Note: the PDK is modified. The flow below ran on IHP SG13G2 with a modified .lib file, in which the cells' delays, pin capacitances and power were randomly rescaled. The results are therefore not those of the original IHP SG13G2. The other PDK files (.lef, .gds, wire RC) are unchanged.

[src/rtl/pc_gen_if.sv]
// Request/result bundle between the fetch-stage control and the PC generator.
// The master issues stall/redirect requests. The slave returns the registered fetch PC state.
interface pc_gen_if #(
  parameter int XLEN = 32
);
  logic            stall;
  logic            trap;
  logic [XLEN-1:0] trap_vector;
  logic            branch_jal;
  logic [XLEN-1:0] branch_jump_address;
  logic            jalr;
  logic [XLEN-1:0] jalr_address;
  logic [XLEN-1:0] address_out;
  logic [XLEN-1:0] prev_address;
  logic            redirect_taken;
  logic            misaligned;

  modport master (
    output stall, trap, trap_vector, branch_jal, branch_jump_address, jalr, jalr_address,
    input  address_out, prev_address, redirect_taken, misaligned
  );

  modport slave (
    input  stall, trap, trap_vector, branch_jal, branch_jump_address, jalr, jalr_address,
    output address_out, prev_address, redirect_taken, misaligned
  );
endinterface

[src/rtl/pc_gen.sv]
// Fetch-stage program counter: trap > branch/JAL > JALR > sequential priority.
// A redirect seen during a stall is parked in a pending register and applied on release.
module pc_gen #(
  parameter int              XLEN         = 32,
  parameter logic [XLEN-1:0] RESET_VECTOR = '0,
  parameter int              INCR         = 4   // 2 or 4
) (
  input  logic     clk,
  input  logic     rst,
  pc_gen_if.slave  bus
);

  localparam logic [XLEN-1:0] LOW_MASK = XLEN'(INCR - 1);

  logic [XLEN-1:0] r_pc;
  logic [XLEN-1:0] r_prev;
  logic            r_redirect_taken;
  logic            r_misaligned;
  logic            r_pend_valid;
  logic [XLEN-1:0] r_pend_target;
  logic            r_pend_mis;

  logic [XLEN-1:0] w_jalr_target;
  logic            w_live_valid;
  logic [XLEN-1:0] w_live_target;
  logic            w_live_mis;
  logic [XLEN-1:0] w_next_pc;
  logic            w_next_redirect;
  logic            w_next_mis;

  assign w_jalr_target = bus.jalr_address & ~XLEN'(1);

  // Winning live redirect. Targets are stored already aligned; the flag records if alignment was forced.
  // NOTE: every signal gets a default at the top of always_comb so no path leaves it unassigned (no latch).
  always_comb begin
    w_live_valid  = 1'b0;
    w_live_target = '0;
    w_live_mis    = 1'b0;
    if (bus.trap) begin
      w_live_valid  = 1'b1;
      w_live_target = bus.trap_vector;
    end else if (bus.branch_jal) begin
      w_live_valid  = 1'b1;
      w_live_target = bus.branch_jump_address & ~LOW_MASK;
      w_live_mis    = |(bus.branch_jump_address & LOW_MASK);
    end else if (bus.jalr) begin
      w_live_valid  = 1'b1;
      w_live_target = w_jalr_target & ~LOW_MASK;
      w_live_mis    = |(w_jalr_target & LOW_MASK);
    end
  end

  // A live trap beats a parked redirect; a parked redirect beats a live branch/JALR.
  always_comb begin
    w_next_pc       = r_pc + XLEN'(INCR);
    w_next_redirect = 1'b0;
    w_next_mis      = 1'b0;
    if (bus.trap) begin
      w_next_pc       = w_live_target;
      w_next_redirect = 1'b1;
    end else if (r_pend_valid) begin
      w_next_pc       = r_pend_target;
      w_next_redirect = 1'b1;
      w_next_mis      = r_pend_mis;
    end else if (w_live_valid) begin
      w_next_pc       = w_live_target;
      w_next_redirect = 1'b1;
      w_next_mis      = w_live_mis;
    end
  end

  // NOTE: sequential state uses non-blocking assignments so every register samples pre-edge values.
  always_ff @(posedge clk) begin
    if (rst) begin
      r_pc             <= RESET_VECTOR;
      r_prev           <= RESET_VECTOR;
      r_redirect_taken <= 1'b0;
      r_misaligned     <= 1'b0;
      r_pend_valid     <= 1'b0;
      r_pend_target    <= '0;
      r_pend_mis       <= 1'b0;
    end else if (bus.stall) begin
      r_redirect_taken <= 1'b0;
      r_misaligned     <= 1'b0;
      // Oldest non-trap redirect is kept; only a trap may overwrite it.
      if (w_live_valid && (!r_pend_valid || bus.trap)) begin
        r_pend_valid  <= 1'b1;
        r_pend_target <= w_live_target;
        r_pend_mis    <= w_live_mis;
      end
    end else begin
      r_pc             <= w_next_pc;
      r_prev           <= r_pc;
      r_redirect_taken <= w_next_redirect;
      r_misaligned     <= w_next_mis;
      r_pend_valid     <= 1'b0;
    end
  end

  assign bus.address_out    = r_pc;
  assign bus.prev_address   = r_prev;
  assign bus.redirect_taken = r_redirect_taken;
  assign bus.misaligned     = r_misaligned;

endmodule

[src/flat_wrapper.sv]
// flat-port wrapper written by rule: the top's interface ports become plain ports
module pc_gen_flat 
#(
  parameter int              XLEN         = 32,
  parameter logic [XLEN-1:0] RESET_VECTOR = '0,
  parameter int              INCR         = 4            
)
  (clk, rst, bus_stall, bus_trap, bus_trap_vector, bus_branch_jal, bus_branch_jump_address, bus_jalr, bus_jalr_address, bus_address_out, bus_prev_address, bus_redirect_taken, bus_misaligned);
  pc_gen_if #(.XLEN(XLEN)) bus_i ();
  input  logic clk;
  input  logic rst;
  input wire logic [$bits(bus_i.stall)-1:0] bus_stall;
  input wire logic [$bits(bus_i.trap)-1:0] bus_trap;
  input wire logic [$bits(bus_i.trap_vector)-1:0] bus_trap_vector;
  input wire logic [$bits(bus_i.branch_jal)-1:0] bus_branch_jal;
  input wire logic [$bits(bus_i.branch_jump_address)-1:0] bus_branch_jump_address;
  input wire logic [$bits(bus_i.jalr)-1:0] bus_jalr;
  input wire logic [$bits(bus_i.jalr_address)-1:0] bus_jalr_address;
  output wire logic [$bits(bus_i.address_out)-1:0] bus_address_out;
  output wire logic [$bits(bus_i.prev_address)-1:0] bus_prev_address;
  output wire logic [$bits(bus_i.redirect_taken)-1:0] bus_redirect_taken;
  output wire logic [$bits(bus_i.misaligned)-1:0] bus_misaligned;
  assign bus_i.stall = bus_stall;
  assign bus_i.trap = bus_trap;
  assign bus_i.trap_vector = bus_trap_vector;
  assign bus_i.branch_jal = bus_branch_jal;
  assign bus_i.branch_jump_address = bus_branch_jump_address;
  assign bus_i.jalr = bus_jalr;
  assign bus_i.jalr_address = bus_jalr_address;
  assign bus_address_out = bus_i.address_out;
  assign bus_prev_address = bus_i.prev_address;
  assign bus_redirect_taken = bus_i.redirect_taken;
  assign bus_misaligned = bus_i.misaligned;
  pc_gen #(.XLEN(XLEN), .RESET_VECTOR(RESET_VECTOR), .INCR(INCR)) u_core (.clk(clk), .rst(rst), .bus(bus_i));
endmodule
[config.mk]
export PLATFORM = ihp-sg13g2
export DESIGN_NAME = pc_gen_flat
export DESIGN_NICKNAME = d
export VERILOG_FILES = /design/src/rtl/pc_gen_if.sv /design/src/rtl/pc_gen.sv /design/src/flat_wrapper.sv
export SDC_FILE = /design/constraint.sdc
export NUM_CORES = 1
export LEC_CHECK = 0
export ABC_AREA = 1
export BUFFER_PORTS_ARGS = -buffer_cell sg13g2_buf_4
export CORE_MARGIN = 30
export CORE_UTILIZATION = 40
export CTS_BUF_LIST = sg13g2_buf_8
export DETAILED_ROUTE_END_ITERATION = 16
export LIB_FILES = /design/modified/sg13g2_stdcell_typ_1p20V_25C.lib
export MAX_ROUTING_LAYER = Metal4
export PLACE_DENSITY = 0.69
export SYNTH_ARGS = -nofsm -noshare
export SYNTH_HDL_FRONTEND = slang
export SYNTH_SLANG_ARGS = --single-unit
[constraint.sdc]
create_clock -name clk -period 3.5 [get_ports clk]
set_clock_uncertainty 0.05 [all_clocks]
set_input_delay 0.7 -clock clk [delete_from_list [all_inputs] [get_ports clk]]
set_output_delay 0.7 -clock clk [all_outputs]
set_load 0.01 [all_outputs]
[ihp-sg13g2_excerpts/config.mk]
# From ihp-sg13g2/config.mk (excerpt)
# The design's config.mk overrides what is set with ?=.
export DONT_USE_CELLS += \
sg13g2_lgcp_1 \
sg13g2_sighold \
sg13g2_slgcp_1 \
sg13g2_dfrbp_2
export CORE_MARGIN ?= 17.5
export PLACE_DENSITY ?= 0.65
export MIN_ROUTING_LAYER    ?= Metal2
export MAX_ROUTING_LAYER    ?= Metal5
[ihp-sg13g2_excerpts/tech.lef]
# From ihp-sg13g2/lef/sg13g2_tech.lef (excerpt)
LAYER Metal2
  TYPE ROUTING ;
  DIRECTION VERTICAL ;
  PITCH 0.48 ;
  WIDTH 0.20 ;
END Metal2
LAYER Metal3
  TYPE ROUTING ;
  DIRECTION HORIZONTAL ;
  PITCH 0.42 ;
  WIDTH 0.20 ;
END Metal3
LAYER Metal4
  TYPE ROUTING ;
  DIRECTION VERTICAL ;
  PITCH 0.48 ;
  WIDTH 0.20 ;
END Metal4
LAYER Metal5
  TYPE ROUTING ;
  DIRECTION HORIZONTAL ;
  PITCH 0.42 ;
  WIDTH 0.20 ;
END Metal5
# From ihp-sg13g2/lef/sg13g2_stdcell.lef (excerpt)
SITE CoreSite
  CLASS CORE ;
  SIZE 0.48 BY 3.78 ;
END CoreSite
[ihp-sg13g2_excerpts/setRC.tcl]
# From ihp-sg13g2/setRC.tcl (excerpt)
# kohm/um and pF/um, for estimates until the routed wires are extracted.
set_layer_rc -layer Metal2 -resistance 2.53519E-03 -capacitance 1.69121E-04
set_layer_rc -layer Metal3 -resistance 1.54329E-03 -capacitance 1.82832E-04
set_layer_rc -layer Metal4 -resistance 6.31424E-04 -capacitance 1.66454E-04
set_layer_rc -layer Metal5 -resistance 6.84051E-04 -capacitance 8.57431E-05
set_wire_rc -signal -resistance 2.07259E-03 -capacitance 1.73072E-04
set_wire_rc -clock -resistance 2.48603E-03 -capacitance 1.44812E-04
[ihp-sg13g2_excerpts/modified/cells.lib]
/* modified .lib (not the original values) */
/* An excerpt, not the whole library; the values are the modified ones that the flow read. It holds,
   for a selection of cell families, the type with the most total area after synthesis (run 1). Some
   cells of the worst setup path after synthesis (run 1) are included. Delay tables are given for
   some arcs of that path, cut to the rows and columns near its slews and loads. Of an arc's
   conditions, only those that set its delay on the path are kept. Further tables are examples, with
   their first few index points only. Everything else is left out. */
/* /design/modified/sg13g2_stdcell_typ_1p20V_25C.lib (modified) */
library (sg13g2_stdcell_typ_1p20V_25C) {
  delay_model : table_lookup;
  capacitive_load_unit (1,pf);
  leakage_power_unit : "1pW";
  time_unit : "1ns";
  voltage_unit : "1V";
  nom_voltage : 1.2;
  power_lut_template (POWER_7x7ds1) {
    variable_1 : input_transition_time;
    variable_2 : total_output_net_capacitance;
  }
  lu_table_template (TIMING_DELAY_7x7ds1) {
    variable_1 : input_net_transition;
    variable_2 : total_output_net_capacitance;
  }
  power_lut_template (passive_POWER_7x1ds1) {
    variable_1 : input_transition_time;
  }
  cell (sg13g2_a21oi_1) {
    area : 9.072;
    cell_leakage_power : 155.689;
    pin (Y) {
      direction : "output";
      function : "!((A1*A2)+B1)";
      max_capacitance : 0.3;
      timing () {
        related_pin : "A1";
        timing_sense : negative_unate;
        timing_type : combinational;
        cell_rise (TIMING_DELAY_7x7ds1) {
          index_1 ("0.0186, 0.0966, 0.174");
          index_2 ("0.001, 0.0234");
          values ( \
            "0.0516012, 0.196573", \
            "0.0799126, 0.232278", \
            "0.0954103, 0.262297" \
          );
        }
      }
    }
    pin (A1) {
      direction : "input";
      capacitance : 0.0020796;
    }
    pin (A2) {
      direction : "input";
      capacitance : 0.00210415;
    }
    pin (B1) {
      direction : "input";
      capacitance : 0.00198602;
    }
  }
  cell (sg13g2_and2_1) {
    area : 9.072;
    cell_leakage_power : 136.234;
    pin (X) {
      direction : "output";
      function : "(A*B)";
      max_capacitance : 0.3;
      timing () {
        related_pin : "A";
        timing_sense : positive_unate;
        timing_type : combinational;
        cell_rise (TIMING_DELAY_7x7ds1) {
          index_1 ("0.0186, 0.0966, 0.174");
          index_2 ("0.001, 0.0234");
          values ( \
            "0.0762421, 0.155344", \
            "0.11326, 0.193482", \
            "0.137553, 0.218724" \
          );
        }
      }
    }
    pin (A) {
      direction : "input";
      capacitance : 0.00175437;
    }
    pin (B) {
      direction : "input";
      capacitance : 0.00174992;
    }
  }
  cell (sg13g2_buf_1) {
    area : 7.2576;
    cell_leakage_power : 110.317;
    pin (X) {
      direction : "output";
      function : "A";
      max_capacitance : 0.3;
    }
    pin (A) {
      direction : "input";
      capacitance : 0.00221812;
    }
  }
  cell (sg13g2_buf_4) {
    area : 14.5152;
    pin (X) {
      direction : "output";
      function : "A";
      max_capacitance : 1.2;
      timing () {
        related_pin : "A";
        timing_sense : positive_unate;
        timing_type : combinational;
        cell_fall (TIMING_DELAY_7x7ds1) {
          index_1 ("0.0966, 0.174");
          index_2 ("0.001, 0.0936");
          values ( \
            "0.111827, 0.184862", \
            "0.139468, 0.21484" \
          );
        }
      }
    }
    pin (A) {
      direction : "input";
      capacitance : 0.00362811;
    }
  }
  cell (sg13g2_dfrbpq_1) {
    area : 48.9888;
    cell_leakage_power : 898.508;
    pin (Q) {
      direction : "output";
      function : "IQ";
      max_capacitance : 0.3;
      timing () {
        related_pin : "CLK";
        timing_sense : non_unate;
        timing_type : rising_edge;
        cell_rise (TIMING_DELAY_7x7ds1) {
          index_1 ("0.0186, 0.0966, 0.174");
          index_2 ("0.001, 0.0234, 0.039");
          values ( \
            "0.153186, 0.217125, 0.259575", \
            "0.190005, 0.254508, 0.297071", \
            "0.215161, 0.279545, 0.322098" \
          );
        }
      }
    }
    pin (CLK) {
      direction : "input";
      capacitance : 0.00202187;
      internal_power () {
        rise_power (passive_POWER_7x1ds1) {
          index_1 ("0.0186, 0.0966");
          values ( \
            "0.0118201, 0.0114067" \
          );
        }
      }
    }
    pin (D) {
      direction : "input";
      capacitance : 0.00103632;
    }
    pin (RESET_B) {
      direction : "input";
      capacitance : 0.00371326;
    }
    ff (IQ,IQN) {
      clear : "RESET_B'";
      clocked_on : "CLK";
      next_state : "D";
    }
  }
  cell (sg13g2_inv_1) {
    area : 5.4432;
    cell_leakage_power : 122.856;
    pin (Y) {
      direction : "output";
      function : "!(A)";
      max_capacitance : 0.3;
      timing () {
        related_pin : "A";
        timing_sense : negative_unate;
        timing_type : combinational;
        cell_rise (TIMING_DELAY_7x7ds1) {
          index_1 ("0.0186, 0.0966, 0.174");
          index_2 ("0.001, 0.0234");
          values ( \
            "0.0176856, 0.0730113", \
            "0.0342567, 0.109546", \
            "0.042535, 0.138486" \
          );
        }
      }
    }
    pin (A) {
      direction : "input";
      capacitance : 0.00260938;
    }
  }
  cell (sg13g2_nand2_1) {
    area : 7.2576;
    cell_leakage_power : 77.9958;
    pin (Y) {
      direction : "output";
      function : "!(A*B)";
      max_capacitance : 0.3;
      internal_power () {
        related_pin : "B";
        rise_power (POWER_7x7ds1) {
          index_1 ("0.0186, 0.0966");
          index_2 ("0.001, 0.0234, 0.039");
          values ( \
            "0.00203324, 0.00218702, 0.0021613", \
            "0.00187423, 0.00204513, 0.00205055" \
          );
        }
      }
    }
    pin (A) {
      direction : "input";
      capacitance : 0.00216445;
    }
    pin (B) {
      direction : "input";
      capacitance : 0.00223359;
    }
  }
  cell (sg13g2_nand2_2) {
    area : 10.8864;
    pin (Y) {
      direction : "output";
      function : "!(A*B)";
      max_capacitance : 0.6;
      timing () {
        related_pin : "B";
        timing_sense : negative_unate;
        timing_type : combinational;
        cell_fall (TIMING_DELAY_7x7ds1) {
          index_1 ("0.0186, 0.0966, 0.174");
          index_2 ("0.001, 0.0468, 0.078");
          values ( \
            "0.0486327, 0.193118, 0.289532", \
            "0.0831655, 0.246722, 0.344173", \
            "0.102553, 0.292469, 0.394336" \
          );
        }
      }
    }
    pin (A) {
      direction : "input";
      capacitance : 0.00419372;
    }
    pin (B) {
      direction : "input";
      capacitance : 0.00428485;
    }
  }
  cell (sg13g2_nor2_1) {
    area : 7.2576;
    cell_leakage_power : 125.214;
    pin (Y) {
      direction : "output";
      function : "!(A+B)";
      max_capacitance : 0.3;
    }
    pin (A) {
      direction : "input";
      capacitance : 0.00264539;
    }
    pin (B) {
      direction : "input";
      capacitance : 0.00253958;
    }
  }
  cell (sg13g2_nor3_2) {
    area : 16.3296;
    pin (Y) {
      direction : "output";
      function : "!(A+B+C)";
      max_capacitance : 0.6;
      timing () {
        related_pin : "C";
        timing_sense : negative_unate;
        timing_type : combinational;
        cell_rise (TIMING_DELAY_7x7ds1) {
          index_1 ("0.0186, 0.0966, 0.174, 0.3294");
          index_2 ("0.001, 0.0468");
          values ( \
            "0.0592613, 0.324513", \
            "0.0889951, 0.362034", \
            "0.107253, 0.401213", \
            "0.132337, 0.477194" \
          );
        }
      }
    }
    pin (A) {
      direction : "input";
      capacitance : 0.00501093;
    }
    pin (B) {
      direction : "input";
      capacitance : 0.00500407;
    }
    pin (C) {
      direction : "input";
      capacitance : 0.00484751;
    }
  }
  cell (sg13g2_o21ai_1) {
    area : 9.072;
    cell_leakage_power : 231.751;
    pin (Y) {
      direction : "output";
      function : "!((A1+A2)*B1)";
      max_capacitance : 0.3;
      timing () {
        related_pin : "A2";
        timing_sense : negative_unate;
        timing_type : combinational;
        cell_fall (TIMING_DELAY_7x7ds1) {
          index_1 ("0.0186, 0.0966");
          index_2 ("0.001, 0.0234");
          values ( \
            "0.0326376, 0.110949", \
            "0.0519294, 0.140055" \
          );
        }
      }
      internal_power () {
        related_pin : "B1";
        rise_power (POWER_7x7ds1) {
          index_1 ("0.0186, 0.0966");
          index_2 ("0.001, 0.0234, 0.039");
          values ( \
            "0.00191602, 0.00249704, 0.00248842", \
            "0.0017425, 0.00223001, 0.0022741" \
          );
        }
      }
    }
    pin (A1) {
      direction : "input";
      capacitance : 0.00259609;
    }
    pin (A2) {
      direction : "input";
      capacitance : 0.00257226;
    }
    pin (B1) {
      direction : "input";
      capacitance : 0.00247142;
    }
  }
  cell (sg13g2_tiehi) {
    area : 7.2576;
    cell_leakage_power : 116.132;
    pin (L_HI) {
      direction : "output";
      function : "1";
    }
  }
  cell (sg13g2_xnor2_1) {
    area : 14.5152;
    cell_leakage_power : 264.883;
    pin (Y) {
      direction : "output";
      function : "!(A^B)";
      max_capacitance : 0.3;
      timing () {
        related_pin : "B";
        timing_sense : positive_unate;
        timing_type : combinational;
        when : "A";
        cell_fall (TIMING_DELAY_7x7ds1) {
          index_1 ("0.174, 0.3294");
          index_2 ("0.001, 0.0234");
          values ( \
            "0.0997984, 0.175654", \
            "0.123644, 0.201611" \
          );
        }
      }
    }
    pin (A) {
      direction : "input";
      capacitance : 0.00517205;
    }
    pin (B) {
      direction : "input";
      capacitance : 0.00468125;
    }
  }
}
The following results are with the modified .lib, not the original.
---- Word level (Yosys, flattened, before mapping) ----
Cells that the tools add are included.
word-level totals
  bits in registers ....................... 100
  input bits .............................. 102
cells by class
  add/subtract/negate cells ............... 1
  multiplexer cells ....................... 17
  bitwise operators ....................... 1
  reductions and logical operators ........ 8
operator list
  operator                 count
  $mux W32                 6
  $add A32 B3 Y32 const B  1
  $mux W1                  11
  $reduce_or A2 Y1         3
  $reduce_or A3 Y1         1
  $reduce_and A2 Y1        1
  $logic_and A1 B1 Y1      1
  $logic_not A1 Y1         1
  $logic_or A1 B1 Y1       1
  $not A1 Y1               1

---- Depth between registers and ports, before layout ----
Gate-level depths: netlist (run 1).
  depth in word-level cells ............... 6
  mapped depth ............................ 18
  depth with buffers taken out ............ 17

---- Worst setup path before layout (run 1) ----
OpenSTA, ideal clock, no wires.
  path kind ............................... reg-to-reg
  start ................................... register u_core.r_pc[3] (netlist: u_core.bus.address_out[3])
  end ..................................... register u_core.r_pc[31] (netlist: u_core.bus.address_out[31])
  library setup time ...................... 0.118 ns
  arrival time ............................ 2.618 ns
  slack ................................... 0.714 ns
  stages on the path, launching flop included .. 16
  clock period less this slack ............ 2.786 ns
  cell sequence ........................... dfrbpq_1 -> nand2_2 -> nor3_2 -> nand4_1 -> nor3_2 -> nand4_1 -> nor3_2 -> nand4_1 -> buf_4 -> nor3_2 -> nand4_1 -> nor3_2 -> nand4_1 -> xnor2_1 -> a21oi_1 -> o21ai_1
between the ends
  cells in the longest elaborated chain, start to end .. 4
ends and longest elaborated chain
  what                    line          text
  from (decl)             pc_gen.sv:15  logic [XLEN-1:0] r_pc;
  from (signal assigned)  pc_gen.sv:92  r_pc <= w_next_pc;
  $add A32 B3 Y32         pc_gen.sv:55  w_next_pc = r_pc + XLEN'(INCR);
  $mux W32                pc_gen.sv:65  end else if (w_live_valid) begin
  $mux W32                pc_gen.sv:61  end else if (r_pend_valid) begin
  $mux W32                pc_gen.sv:58  if (bus.trap) begin
No other way between the ends.
A chain may end at the register's enable or synchronous reset.

---- Worst setup path in the final report (run 1) ----
Ends and elaborated chain as after synthesis.

---- Use of the excerpt's cells after synthesis (run 1) ----
cells by type
  cell              count  area of all instances (um2)
  dfrbpq_1          100    4898.9
  o21ai_1           176    1596.7
  nand2_1           87     631.4
  a21oi_1           67     607.8
  inv_1             85     462.7
  buf_1             53     384.7
  nor2_1            50     362.9
  nor3_2            5      81.6
  nand2_2           3      32.7
  xnor2_1           2      29.0
  buf_4             1      14.5
  and2_1            1      9.1
  tiehi             1      7.3
  other types (12)  98     1023.7
  total             729    10142.9

---- Slew, load and delay along the worst setup path after synthesis (run 1) ----
OpenSTA, ideal clock, no wires.
launch
  path kind ............................... reg-to-reg
  clock arrival at the launching flip-flop .. 0.0000 ns
arcs
  cell      timing arc  edges         input transition (ns)  output load (pF)  cell delay (ns)
  dfrbpq_1  CLK -> Q    rise -> rise  0.0000                 0.0198            0.1981
  nand2_2   B -> Y      rise -> fall  0.0877                 0.0113            0.1154
  nor3_2    C -> Y      fall -> rise  0.0822                 0.0074            0.1217
  nand4_1   A -> Y      rise -> fall  0.1174                 0.0114            0.2565
  nor3_2    C -> Y      fall -> rise  0.2451                 0.0074            0.1633
  nand4_1   A -> Y      rise -> fall  0.1468                 0.0114            0.2706
  nor3_2    C -> Y      fall -> rise  0.2514                 0.0076            0.1654
  nand4_1   A -> Y      rise -> fall  0.1487                 0.0035            0.1702
  buf_4     A -> X      fall -> fall  0.1390                 0.0134            0.1370
  nor3_2    C -> Y      fall -> rise  0.0337                 0.0102            0.1183
  nand4_1   A -> Y      rise -> fall  0.1292                 0.0117            0.2652
  nor3_2    C -> Y      fall -> rise  0.2511                 0.0117            0.1943
  nand4_1   A -> Y      rise -> fall  0.1790                 0.0067            0.2237
  xnor2_1   B -> Y      fall -> fall  0.1920                 0.0021            0.1063
  a21oi_1   A1 -> Y     fall -> rise  0.0352                 0.0027            0.0688
  o21ai_1   A2 -> Y     rise -> fall  0.0617                 0.0010            0.0435
at the end point
  arrival time ............................ 2.6181 ns
  required time ........................... 3.3317 ns
  slack ................................... 0.7136 ns

The following results are with the modified .lib, not the original.
==> impl_metrics.py, run 1 <==
metrics = {
    "clocking": {
        "cts_sinks": 100,
        "clk_latency_ps": 260,
        "clock-root-buffer": "buf_8",
        "htreeDepth": 4,
        "clockBufferDepth": 2,
        "clk_pin_slew_ps": 30,
        "cts_buffers": 17,
        "cts_tree": "built",
    },
    "timing": {
        "max_freq_ghz": 0.2985,
        "setup_violations": 0,
        "maxSlewViolCount": 0,
        "period_share": 0.9571,
        "fin_ws_ps": 150.2,
        "slew_headroom": 0.7282,
        "drv_fanout": 1,
        "min_period_ps": 3350,
        "fin_setup_tns_ps": 0,
        "worst_slew_pin_slew_ps": 681.6,
        "hold_violations": 0,
        "rsz0062_at_grt": "true",
    },
    "floorplan": {
        "start_util": 0.4022,
        "die_area_um2": 48070,
        "ios": 168,
        "fp.dieH_um": 219.3,
        "rows": 42,
        "die-width_um": 219.3,
        "tap_cells": 0,
        "core_um2": 25220,
    },
    "job": {
        "cap_violations": 0,
    },
    "synthesis": {
        "syn_area_per_cell_um2": 13.92,
        "synthCells": 729,
        "ys_warn_count": 1,
        "ys_ff_latch": 100,
        "ys_seq_area_frac": 0.4830,
        "syn_area_um2": 10140,
        "ys.flop_type": "dfrbpq_1",
        "ys_types": 25,
    },
    "detailed_routing": {
        "drt_iter0_drc": 248,
        "wl_um": 28020,
        "via_per_inst": 5.479,
        "dr.pass1.iters": 4,
        "wl_per_cell_um": 26.59,
        "vias": 5775,
        "ant_nets": 0,
        "drc_errors": 0,
    },
    "layout": {
        "fin_util": 0.5539,
        "stdcell_count": 1054,
        "final_common_cell": "o21ai_1",
        "nets": 1146,
        "most-common-layout-cells": "o21ai_1, buf_4, tiehi",
        "area_growth_pct": 37.74,
        "drive_gt1_frac": 0.1907,
        "n_antenna_cell": 0,
        "fin_area_um2": 13970,
    },
    "worst_setup_path": {
        "startpoint_type": "register",
        "critPathLaunch": "u_core.bus.address_out[3]",
        "cp-end-kind": "register",
        "crit_type": "register to register",
        "cp_max_fo": 4,
        "worstPathBufferInverterCount": 4,
        "critPathMaxStageDelay_ps": 280,
        "crit_slowest_cell": "nand4_1",
        "reg2reg_from": "u_core.bus.address_out[3]",
        "crit_arrival_ps": 3440,
        "worst-endpoint-required_ps": 3590,
        "crit_family": "simple AND/OR/NAND/NOR gates",
        "crit_chain": "nand2_2 -> nor3_2 -> nand4_1 -> buf_2 -> nor3_2 -> nand4_1 -> buf_2 -> nor3_2 -> nand4_1 -> buf_2 -> nor3_2 -> nand4_1 -> buf_2 -> nor3_2 -> nand4_1 -> xnor2_1 -> a21oi_2 -> o21ai_1",
    },
    "grt": {
        "first_global_vias": 5889,
        "grt_pass1_wl_um": 41670,
        "groute.usage.overall": 0.1068,
        "overflow": 0,
        "antenna_found_initial": 0,
        "grt_max_degree": 17,
    },
    "worst_hold_path": {
        "hold_start": "u_core.bus.prev_address[12]",
        "holdCritPathClass": "register to register",
    },
    "pwr": {
        "power.density_nw_per_um2": 207.4,
        "power_leakage_nw": 1426,
        "peakVddDrop_mv": 8.944,
    },
    "run_status": {
        "violations": "max-fanout violations",
        "status": "complete, but fails checks",
    },
    "placed_design": {
        "postPlaceCellArea_um2": 13380,
        "dp_hpwl_um": 23290,
        "numPortBuffers": 166,
        "pre_cts_slack_ps": -113.2,
        "place_inst": 1010,
        "place_congestion": 0.6999,
    },
}
==> kinds of logic after synthesis <==
group                     Yosys count  share of synthesized area
AOI/OAI and AO/OA                 294                     0.2750
xor gates and xnor gates            2                   0.002862
buffers and inverters             140                    0.08569
DFF                               100                     0.4830
other                               1                  0.0007155
and+or+nand+nor                   192                     0.1528
==> metal layers <==
layer / global-route usage / routed length (µm) / vias to the layer above
Metal5: - / 0 / -
Metal1: - / - / 3099
Metal3: 0.1182 / 11730 / 96
Metal2: 0.1989 / 15600 / 2580
Metal4: 0 / 698 / 0
==> final timing paths <==
| check | endpoint | slack [ps] | depth (start not counted) |
|---|---|---|---|
| setup / recovery | u_core.bus.address_out[31] | 150 | 18 |
| hold / removal | u_core.bus.prev_address[12] | 230 | 2 |
| setup reg to reg | u_core.bus.address_out[31] | 150 | 18 |
| hold reg to reg | u_core.bus.prev_address[12] | 230 | 2 |
==> layout make-up <==
class | count | area [µm²]
multi-input cells | 488 | 4375
flip-flops and latches | 100 | 4903
fillers | 1503 | 11250
clock inverters | 12 | 65.32
clock buffers | 17 | 401.0
inverters | 86 | 469.9
repair buffers | 251 | 3034
tie cells | 100 | 725.8
==> cell usage after synthesis, types with 2 or more instances <==
master | count | area (µm²)
o21ai_1 | 176 | 1597
dfrbpq_1 | 100 | 4899
nand2_1 | 87 | 631.4
inv_1 | 85 | 462.7
a21oi_1 | 67 | 607.8
buf_1 | 53 | 384.7
nor2_1 | 50 | 362.9
a22oi_1 | 37 | 401.4
nand3_1 | 35 | 317.5
a21o_1 | 11 | 139.7
nand4_1 | 5 | 54.43
nor3_2 | 5 | 81.65
nand2_2 | 3 | 32.66
a221oi_1 | 2 | 29.03
nor3_1 | 2 | 18.14
xnor2_1 | 2 | 29.03
==> worst register-to-register path, stage delays in order (launching register included) <==
cell and delay [ps]:
dfrbpq_2 200, nand2_2 100, nor3_2 210, nand4_1 200, buf_2 140, nor3_2 170, nand4_1 210, buf_2 150
nor3_2 150, nand4_1 230, buf_2 160, nor3_2 190, nand4_1 210, buf_2 150, nor3_2 190, nand4_1 280
xnor2_1 110, a21oi_2 70, o21ai_1 80
==> what timing repair did <==
action                                  4_1_cts  5_1_grt
pin swaps                                     1       12
setup buffers                                 2       13
resized for setup                             0        5
endpoints found under the setup margin        6       10
hold buffers                                  0        0
gates cloned                                  0        0
==> sequential cells by signal (all words and copies together) (netlist names) <==
register                   cells
u_core.bus.address_out        32
u_core.bus.prev_address       32
u_core.r_pend_target          32
u_core.bus.misaligned          1
u_core.bus.redirect_taken      1
u_core.r_pend_mis              1
u_core.r_pend_valid            1
==> through the flow <==
stage | power (W) | hold WS [ps]
after global routing | 0.003002 | 259.3
after CTS | 0.002917 | 237.3
after detailed placement | 0.002147 | 227.6
after floorplan | 0.001929 | 225.5
final | 0.002898 | 231.5
after global placement | 0.002141 | 222.6
==> power breakdown <==
group	internal, W	switching [W]
registers	0.00175	0.0000282
logic	0.000195	0.000161
clock network	0.000513	0.000255
No activity file was read; power rests on OpenSTA's default activity.
==> run 2, diff against run 1 <==
Settings changed: BUFFER_PORTS_ARGS -buffer_cell sg13g2_buf_4 to unset, DONT_BUFFER_PORTS set to 1, PLACE_DENSITY 0.69 to 0.61.
The following results are with the modified .lib, not the original.
==> run 2 against run 1 <==
Effect of this change:
- the run still ends with max-fanout violations unresolved
- worst setup slack improved by 95 ps
- non-clock buffer count fell by 184
- first-iteration DRC count rose by 28%
- sequential power barely moved
- final cell count fell by 17%
- total power fell by 5.0%
- clock-buffer cell count did not move
- critical path depth rose by 2
- sequential share of layout area rose by 7.8 points
- maximum frequency rose by 2.9%
- die area did not move
- global-route usage fell by 0.46 points
- largest cell class unchanged
- largest power group unchanged
==> impl_metrics.py, run 2 (synthesis gave the netlist of run 1 again) <==
metrics = {
    "timing": {
        "hold_violations": 0,
        "max_freq_ghz": 0.3072,
        "worst_slew_pin_slew_ps": 688.7,
        "maxSlewViolCount": 0,
        "min_period_ps": 3255,
        "setup_violations": 0,
        "slew_headroom": 0.7253,
        "fin_setup_tns_ps": 0,
        "fin_ws_ps": 245.1,
        "drv_fanout": 1,
        "period_share": 0.9300,
        "rsz0062_at_grt": "false",
    },
    "pwr": {
        "power_leakage_nw": 1721,
        "peakVddDrop_mv": 2.505,
        "p_total_w": 0.002753,
        "power.density_nw_per_um2": 241.0,
    },
    "detailed_routing": {
        "drc_errors": 0,
        "via_per_inst": 6.190,
        "wl_um": 27050,
        "ant_nets": 0,
        "wl_metal3_um": 11920,
        "dr.pass1.iters": 4,
        "vias": 5385,
        "wl_per_cell_um": 31.09,
        "wl_metal4_um": 865,
        "metal2_length_um": 14270,
        "drt_iter0_drc": 317,
    },
    "grt": {
        "grt_pass1_wl_um": 39260,
        "overflow": 0,
        "groute.usage.overall": 0.1021,
        "grt_max_degree": 96,
        "first_global_vias": 5214,
        "antenna_found_initial": 0,
    },
    "clocking": {
        "cts_tree": "built",
        "clk_latency_ps": 270,
        "clockBufferDepth": 2,
        "htreeDepth": 4,
        "cts_sinks": 100,
        "clock-root-buffer": "buf_8",
        "cts.hold.buffers_added": 0,
        "cts_buffers": 17,
        "clk_pin_slew_ps": 40,
    },
    "layout": {
        "multi_input_area_um2": 4369,
        "stdcell_count": 870,
        "nets": 962,
        "fillers": 1616,
        "n_antenna_cell": 0,
        "most-common-layout-cells": "o21ai_1, tiehi, dfrbpq_1",
        "final_common_cell": "o21ai_1",
        "area_growth_pct": 12.63,
        "fin_area_um2": 11430,
        "seq_area_um2": 4903,
        "drive_gt1_frac": 0.03793,
    },
    "worst_setup_path": {
        "crit_arrival_ps": 3350,
        "path_depth": 20,
        "reg2reg_to": "u_core.bus.address_out[28]",
        "crit_type": "register to register",
        "cp_max_fo": 4,
        "startpoint_type": "register",
        "reg2reg_from": "u_core.bus.address_out[2]",
        "ff2ff_path_depth": 20,
        "worstPathBufferInverterCount": 5,
        "worstSetupEndpoint": "u_core.bus.address_out[28]",
        "cpMostUsedCell": "nor3_2",
        "crit_chain": "nand2_2 -> nor3_2 -> nand4_1 -> buf_2 -> nor3_2 -> nand4_1 -> buf_2 -> nor3_2 -> nand4_1 -> buf_1 -> nor3_2 -> nand4_1 -> buf_2 -> nor3_2 -> nand2_2 -> inv_2 -> nand2_2 -> xnor2_1 -> a21oi_2 -> o21ai_1",
        "worst-endpoint-required_ps": 3590,
        "critPathMaxStageDelay_ps": 210,
        "r2r_slack_ps": 250,
        "critPathLaunch": "u_core.bus.address_out[2]",
        "crit_family": "simple AND/OR/NAND/NOR gates",
        "crit_slowest_cell": "dfrbpq_2",
        "cp-end-kind": "register",
    },
    "floorplan": {
        "fp.dieH_um": 219.3,
        "die_area_um2": 48070,
        "die-width_um": 219.3,
        "core_um2": 25220,
        "rows": 42,
        "tap_cells": 0,
        "start_util": 0.4022,
        "ios": 168,
    },
    "run_status": {
        "violations": "max-fanout violations",
        "status": "complete, but fails checks",
    },
    "placed_design": {
        "pre_cts_slack_ps": -52.29,
        "place_inst": 829,
        "place_congestion": 0.6843,
        "postPlaceCellArea_um2": 10860,
        "numPortBuffers": 0,
        "dp_hpwl_um": 22100,
    },
    "job": {
        "cap_violations": 0,
    },
    "worst_hold_path": {
        "holdCritPathClass": "register to register",
    },
}
[run 2: metal layers]
layer	GRT usage	part of all wire	up-vias
Metal5	-	0	-
Metal4	0	0.032	0
Metal2	0.1876	0.53	2496
Metal1	-	-	2727
Metal3	0.1152	0.44	162
[run 2: worst min path at each step]
| stage | start | endpoint | slack (ps) | cells past startpoint |
|---|---|---|---|---|
| 5_1_grt | u_core.r_pend_target[30] | u_core.r_pend_target[30] | 270 | 2 |
| 3_5_place_dp | u_core.r_pend_target[28] | u_core.r_pend_target[28] | 240 | 2 |
| 2_1_floorplan | u_core.r_pend_target[2] | u_core.r_pend_target[2] | 230 | 2 |
| 4_1_cts | u_core.r_pend_target[28] | u_core.r_pend_target[28] | 250 | 2 |
| 3_3_place_gp | u_core.r_pend_target[30] | u_core.r_pend_target[30] | 240 | 2 |
| 6_report | u_core.r_pend_target[22] | u_core.bus.address_out[22] | 250 | 2 |
[run 2: report_power, final]
group          switching [W]  internal, W  total (W)
clock network       0.000264     0.000513   0.000778
registers          0.0000457      0.00175    0.00179
logic               0.000116    0.0000671   0.000184
total               0.000426      0.00233    0.00275
[run 2: per-stage QoR]
stage,hold slack (ps),util
2_1_floorplan,225.5,-
6_report,252.9,0.4530
5_1_grt,266.2,0.4530
3_3_place_gp,239.5,0.4307
3_5_place_dp,241.4,0.4307
4_1_cts,253.5,0.4497
[run 2: worst min-delay path, delay by kind of cell, from the launching register on]
family	cells	cell delay [ps]
flops	1	170
compound gates	2	100
[run 2: timing repair]
action | in CTS | in global routing
pin swaps | 1 | 9
setup buffers | 2 | 10
cloned | 0 | 0
endpoints found under the setup margin | 5 | 7
gates resized for setup | 0 | 3
[run 2: cell type report]
class / instances / area share
clock inverter: 12 / 0.005717
multi-input combinational: 488 / 0.3824
timing repair buffer: 67 / 0.04304
tie: 100 / 0.06352
inverter: 86 / 0.04113
sequential: 100 / 0.4291
clock buffer: 17 / 0.03510
==> run 3, diff against run 2 <==
Clock period 3.5 ns to 4 ns, I/O delays scaled along.
The following results are with the modified .lib, not the original.
==> run 3 against run 2 <==
Effect of this change:
- the run still ends with max-fanout violations unresolved
- critical path type unchanged
- highest routed layer unchanged
- design area down 0.57%
- sequential cell count stayed put
- global-route usage rose by 0.29 points
- largest cell class unchanged
- core utilization decreased by 0.26 points
==> impl_metrics.py, run 3 (synthesis gave the netlist of run 1 again) <==
metrics = {
    "layout": {
        "stdcell_count": 862,
        "fin_util": 0.4504,
        "final_common_cell": "o21ai_1",
        "nets": 954,
        "fillers": 1601,
        "area_growth_pct": 11.98,
        "drive_gt1_frac": 0.03364,
        "n_antenna_cell": 0,
        "most-common-layout-cells": "o21ai_1, dfrbpq_1, tiehi",
    },
    "floorplan": {
        "ios": 168,
        "core_um2": 25220,
        "fp.dieH_um": 219.3,
        "die_area_um2": 48070,
        "die-width_um": 219.3,
        "tap_cells": 0,
        "start_util": 0.4022,
        "rows": 42,
    },
    "placed_design": {
        "place_congestion": 0.6841,
        "dp_hpwl_um": 22290,
        "numPortBuffers": 0,
        "place_inst": 831,
    },
    "timing": {
        "period_share": 0.8967,
        "worst_slew_pin_slew_ps": 771.9,
        "drv_fanout": 1,
        "hold_violations": 0,
        "min_period_ps": 3587,
        "slew_headroom": 0.6922,
        "hold_slack_ps": 256.5,
        "maxSlewViolCount": 0,
        "setup_violations": 0,
        "max_freq_ghz": 0.2788,
    },
    "worst_setup_path": {
        "r2r_slack_ps": 410,
        "cp_max_fo": 5,
        "cp-end-kind": "register",
        "crit_arrival_ps": 3680,
        "crit_type": "register to register",
        "ff2ff_path_depth": 17,
        "reg2reg_to": "u_core.bus.address_out[28]",
        "reg2reg_from": "u_core.bus.address_out[2]",
        "critPathLaunch": "u_core.bus.address_out[2]",
        "worstSetupEndpoint": "u_core.bus.address_out[28]",
        "worst-endpoint-required_ps": 4090,
        "startpoint_type": "register",
    },
    "grt": {
        "overflow": 0,
        "first_global_vias": 5452,
        "grt_pass1_wl_um": 40640,
        "groute.usage.overall": 0.1050,
        "grt_max_degree": 96,
        "antenna_found_initial": 0,
    },
    "job": {
        "cap_violations": 0,
    },
    "run_status": {
        "violations": "max-fanout violations",
        "status": "complete, but fails checks",
    },
    "pwr": {
        "peakVddDrop_mv": 6.836,
        "power_leakage_nw": 1731,
        "p_total_w": 0.002411,
        "power.density_nw_per_um2": 212.2,
    },
    "clocking": {
        "clock-root-buffer": "buf_8",
        "cts.hold.buffers_added": 0,
        "clk_latency_ps": 270,
        "clk_pin_slew_ps": 30,
        "clockBufferDepth": 2,
        "htreeDepth": 4,
        "cts_buffers": 17,
        "cts_sinks": 100,
        "cts_tree": "built",
    },
    "detailed_routing": {
        "via_per_inst": 6.123,
        "wl_metal4_um": 1015,
        "metal2_length_um": 14590,
        "dr.pass1.iters": 6,
        "drt_iter0_drc": 318,
        "ant_nets": 0,
        "drc_errors": 0,
        "wl_per_cell_um": 31.74,
        "wl_metal3_um": 11760,
        "vias": 5278,
        "wl_um": 27360,
    },
    "worst_hold_path": {
        "holdCritPathClass": "register to register",
    },
}
## run 3: layer usage
| layer | global-route usage | share of wire |
|---|---|---|
| Metal3 | 0.1166 | 0.43 |
| Metal4 | 0.0002724 | 0.037 |
| Metal5 | - | 0 |
| Metal2 | 0.1950 | 0.53 |
## run 3: final cells by class
cell class,count,area [µm²],share of cell area
Sequential cell,100,4899,0.4312
Multi-Input combinational cell,488,4369,0.3846
Tie cell,100,725.8,0.06389
Inverter,86,469.9,0.04137
Timing Repair Buffer,59,430.0,0.03785
Clock buffer,17,401.0,0.03530
Clock inverter,12,65.32,0.005750
## run 3: what timing repair did
action                                 CTS  global route
endpoints found under the hold margin    0             0
gates resized for setup                  0             0
setup endpoints to repair                0             6
setup buffers                            0             2
## run 3: per-stage QoR
step | instance area, µm² | setup slack (ps) | TNS [ps]
6_report | 11360 | 413.3 | 0
5_1_grt | 11360 | -23.78 | -41.19
4_1_cts | 11340 | 171.6 | 0
3_5_place_dp | 10880 | 195.6 | 0
3_3_place_gp | 10880 | 345.1 | 0
2_1_floorplan | 10860 | 1214 | 0
## run 3: worst min path at each step
stage               slack, ps                  endpoint  cells past startpoint                startpoint
finish                    260  u_core.r_pend_target[31]                      2  u_core.r_pend_target[31]
detailed placement        240  u_core.r_pend_target[28]                      2  u_core.r_pend_target[28]
floorplan                 230   u_core.r_pend_target[2]                      2   u_core.r_pend_target[2]
CTS                       250  u_core.r_pend_target[28]                      2  u_core.r_pend_target[28]
global route              270  u_core.r_pend_target[20]                      2  u_core.r_pend_target[20]
global placement          240  u_core.r_pend_target[30]                      2  u_core.r_pend_target[30]
## run 3: worst max-delay path: stages (launching register included)
cell	delay [ps]
dfrbpq_1	240
nand2_2	150
nor3_2	160
nand4_1	310
nor3_2	210
nand4_1	350
nor3_2	220
nand4_1	400
nor3_2	270
nand4_1	220
buf_2	160
nor3_2	190
nand2_2	170
inv_2	50
nand2_2	80
xnor2_1	80
a21oi_2	70
o21ai_1	70
## run 3: where the power goes
part / internal [W] / switching [W]
clock network: 0.000449 / 0.000232
registers: 0.00153 / 0.0000403
logic: 0.0000592 / 0.000103
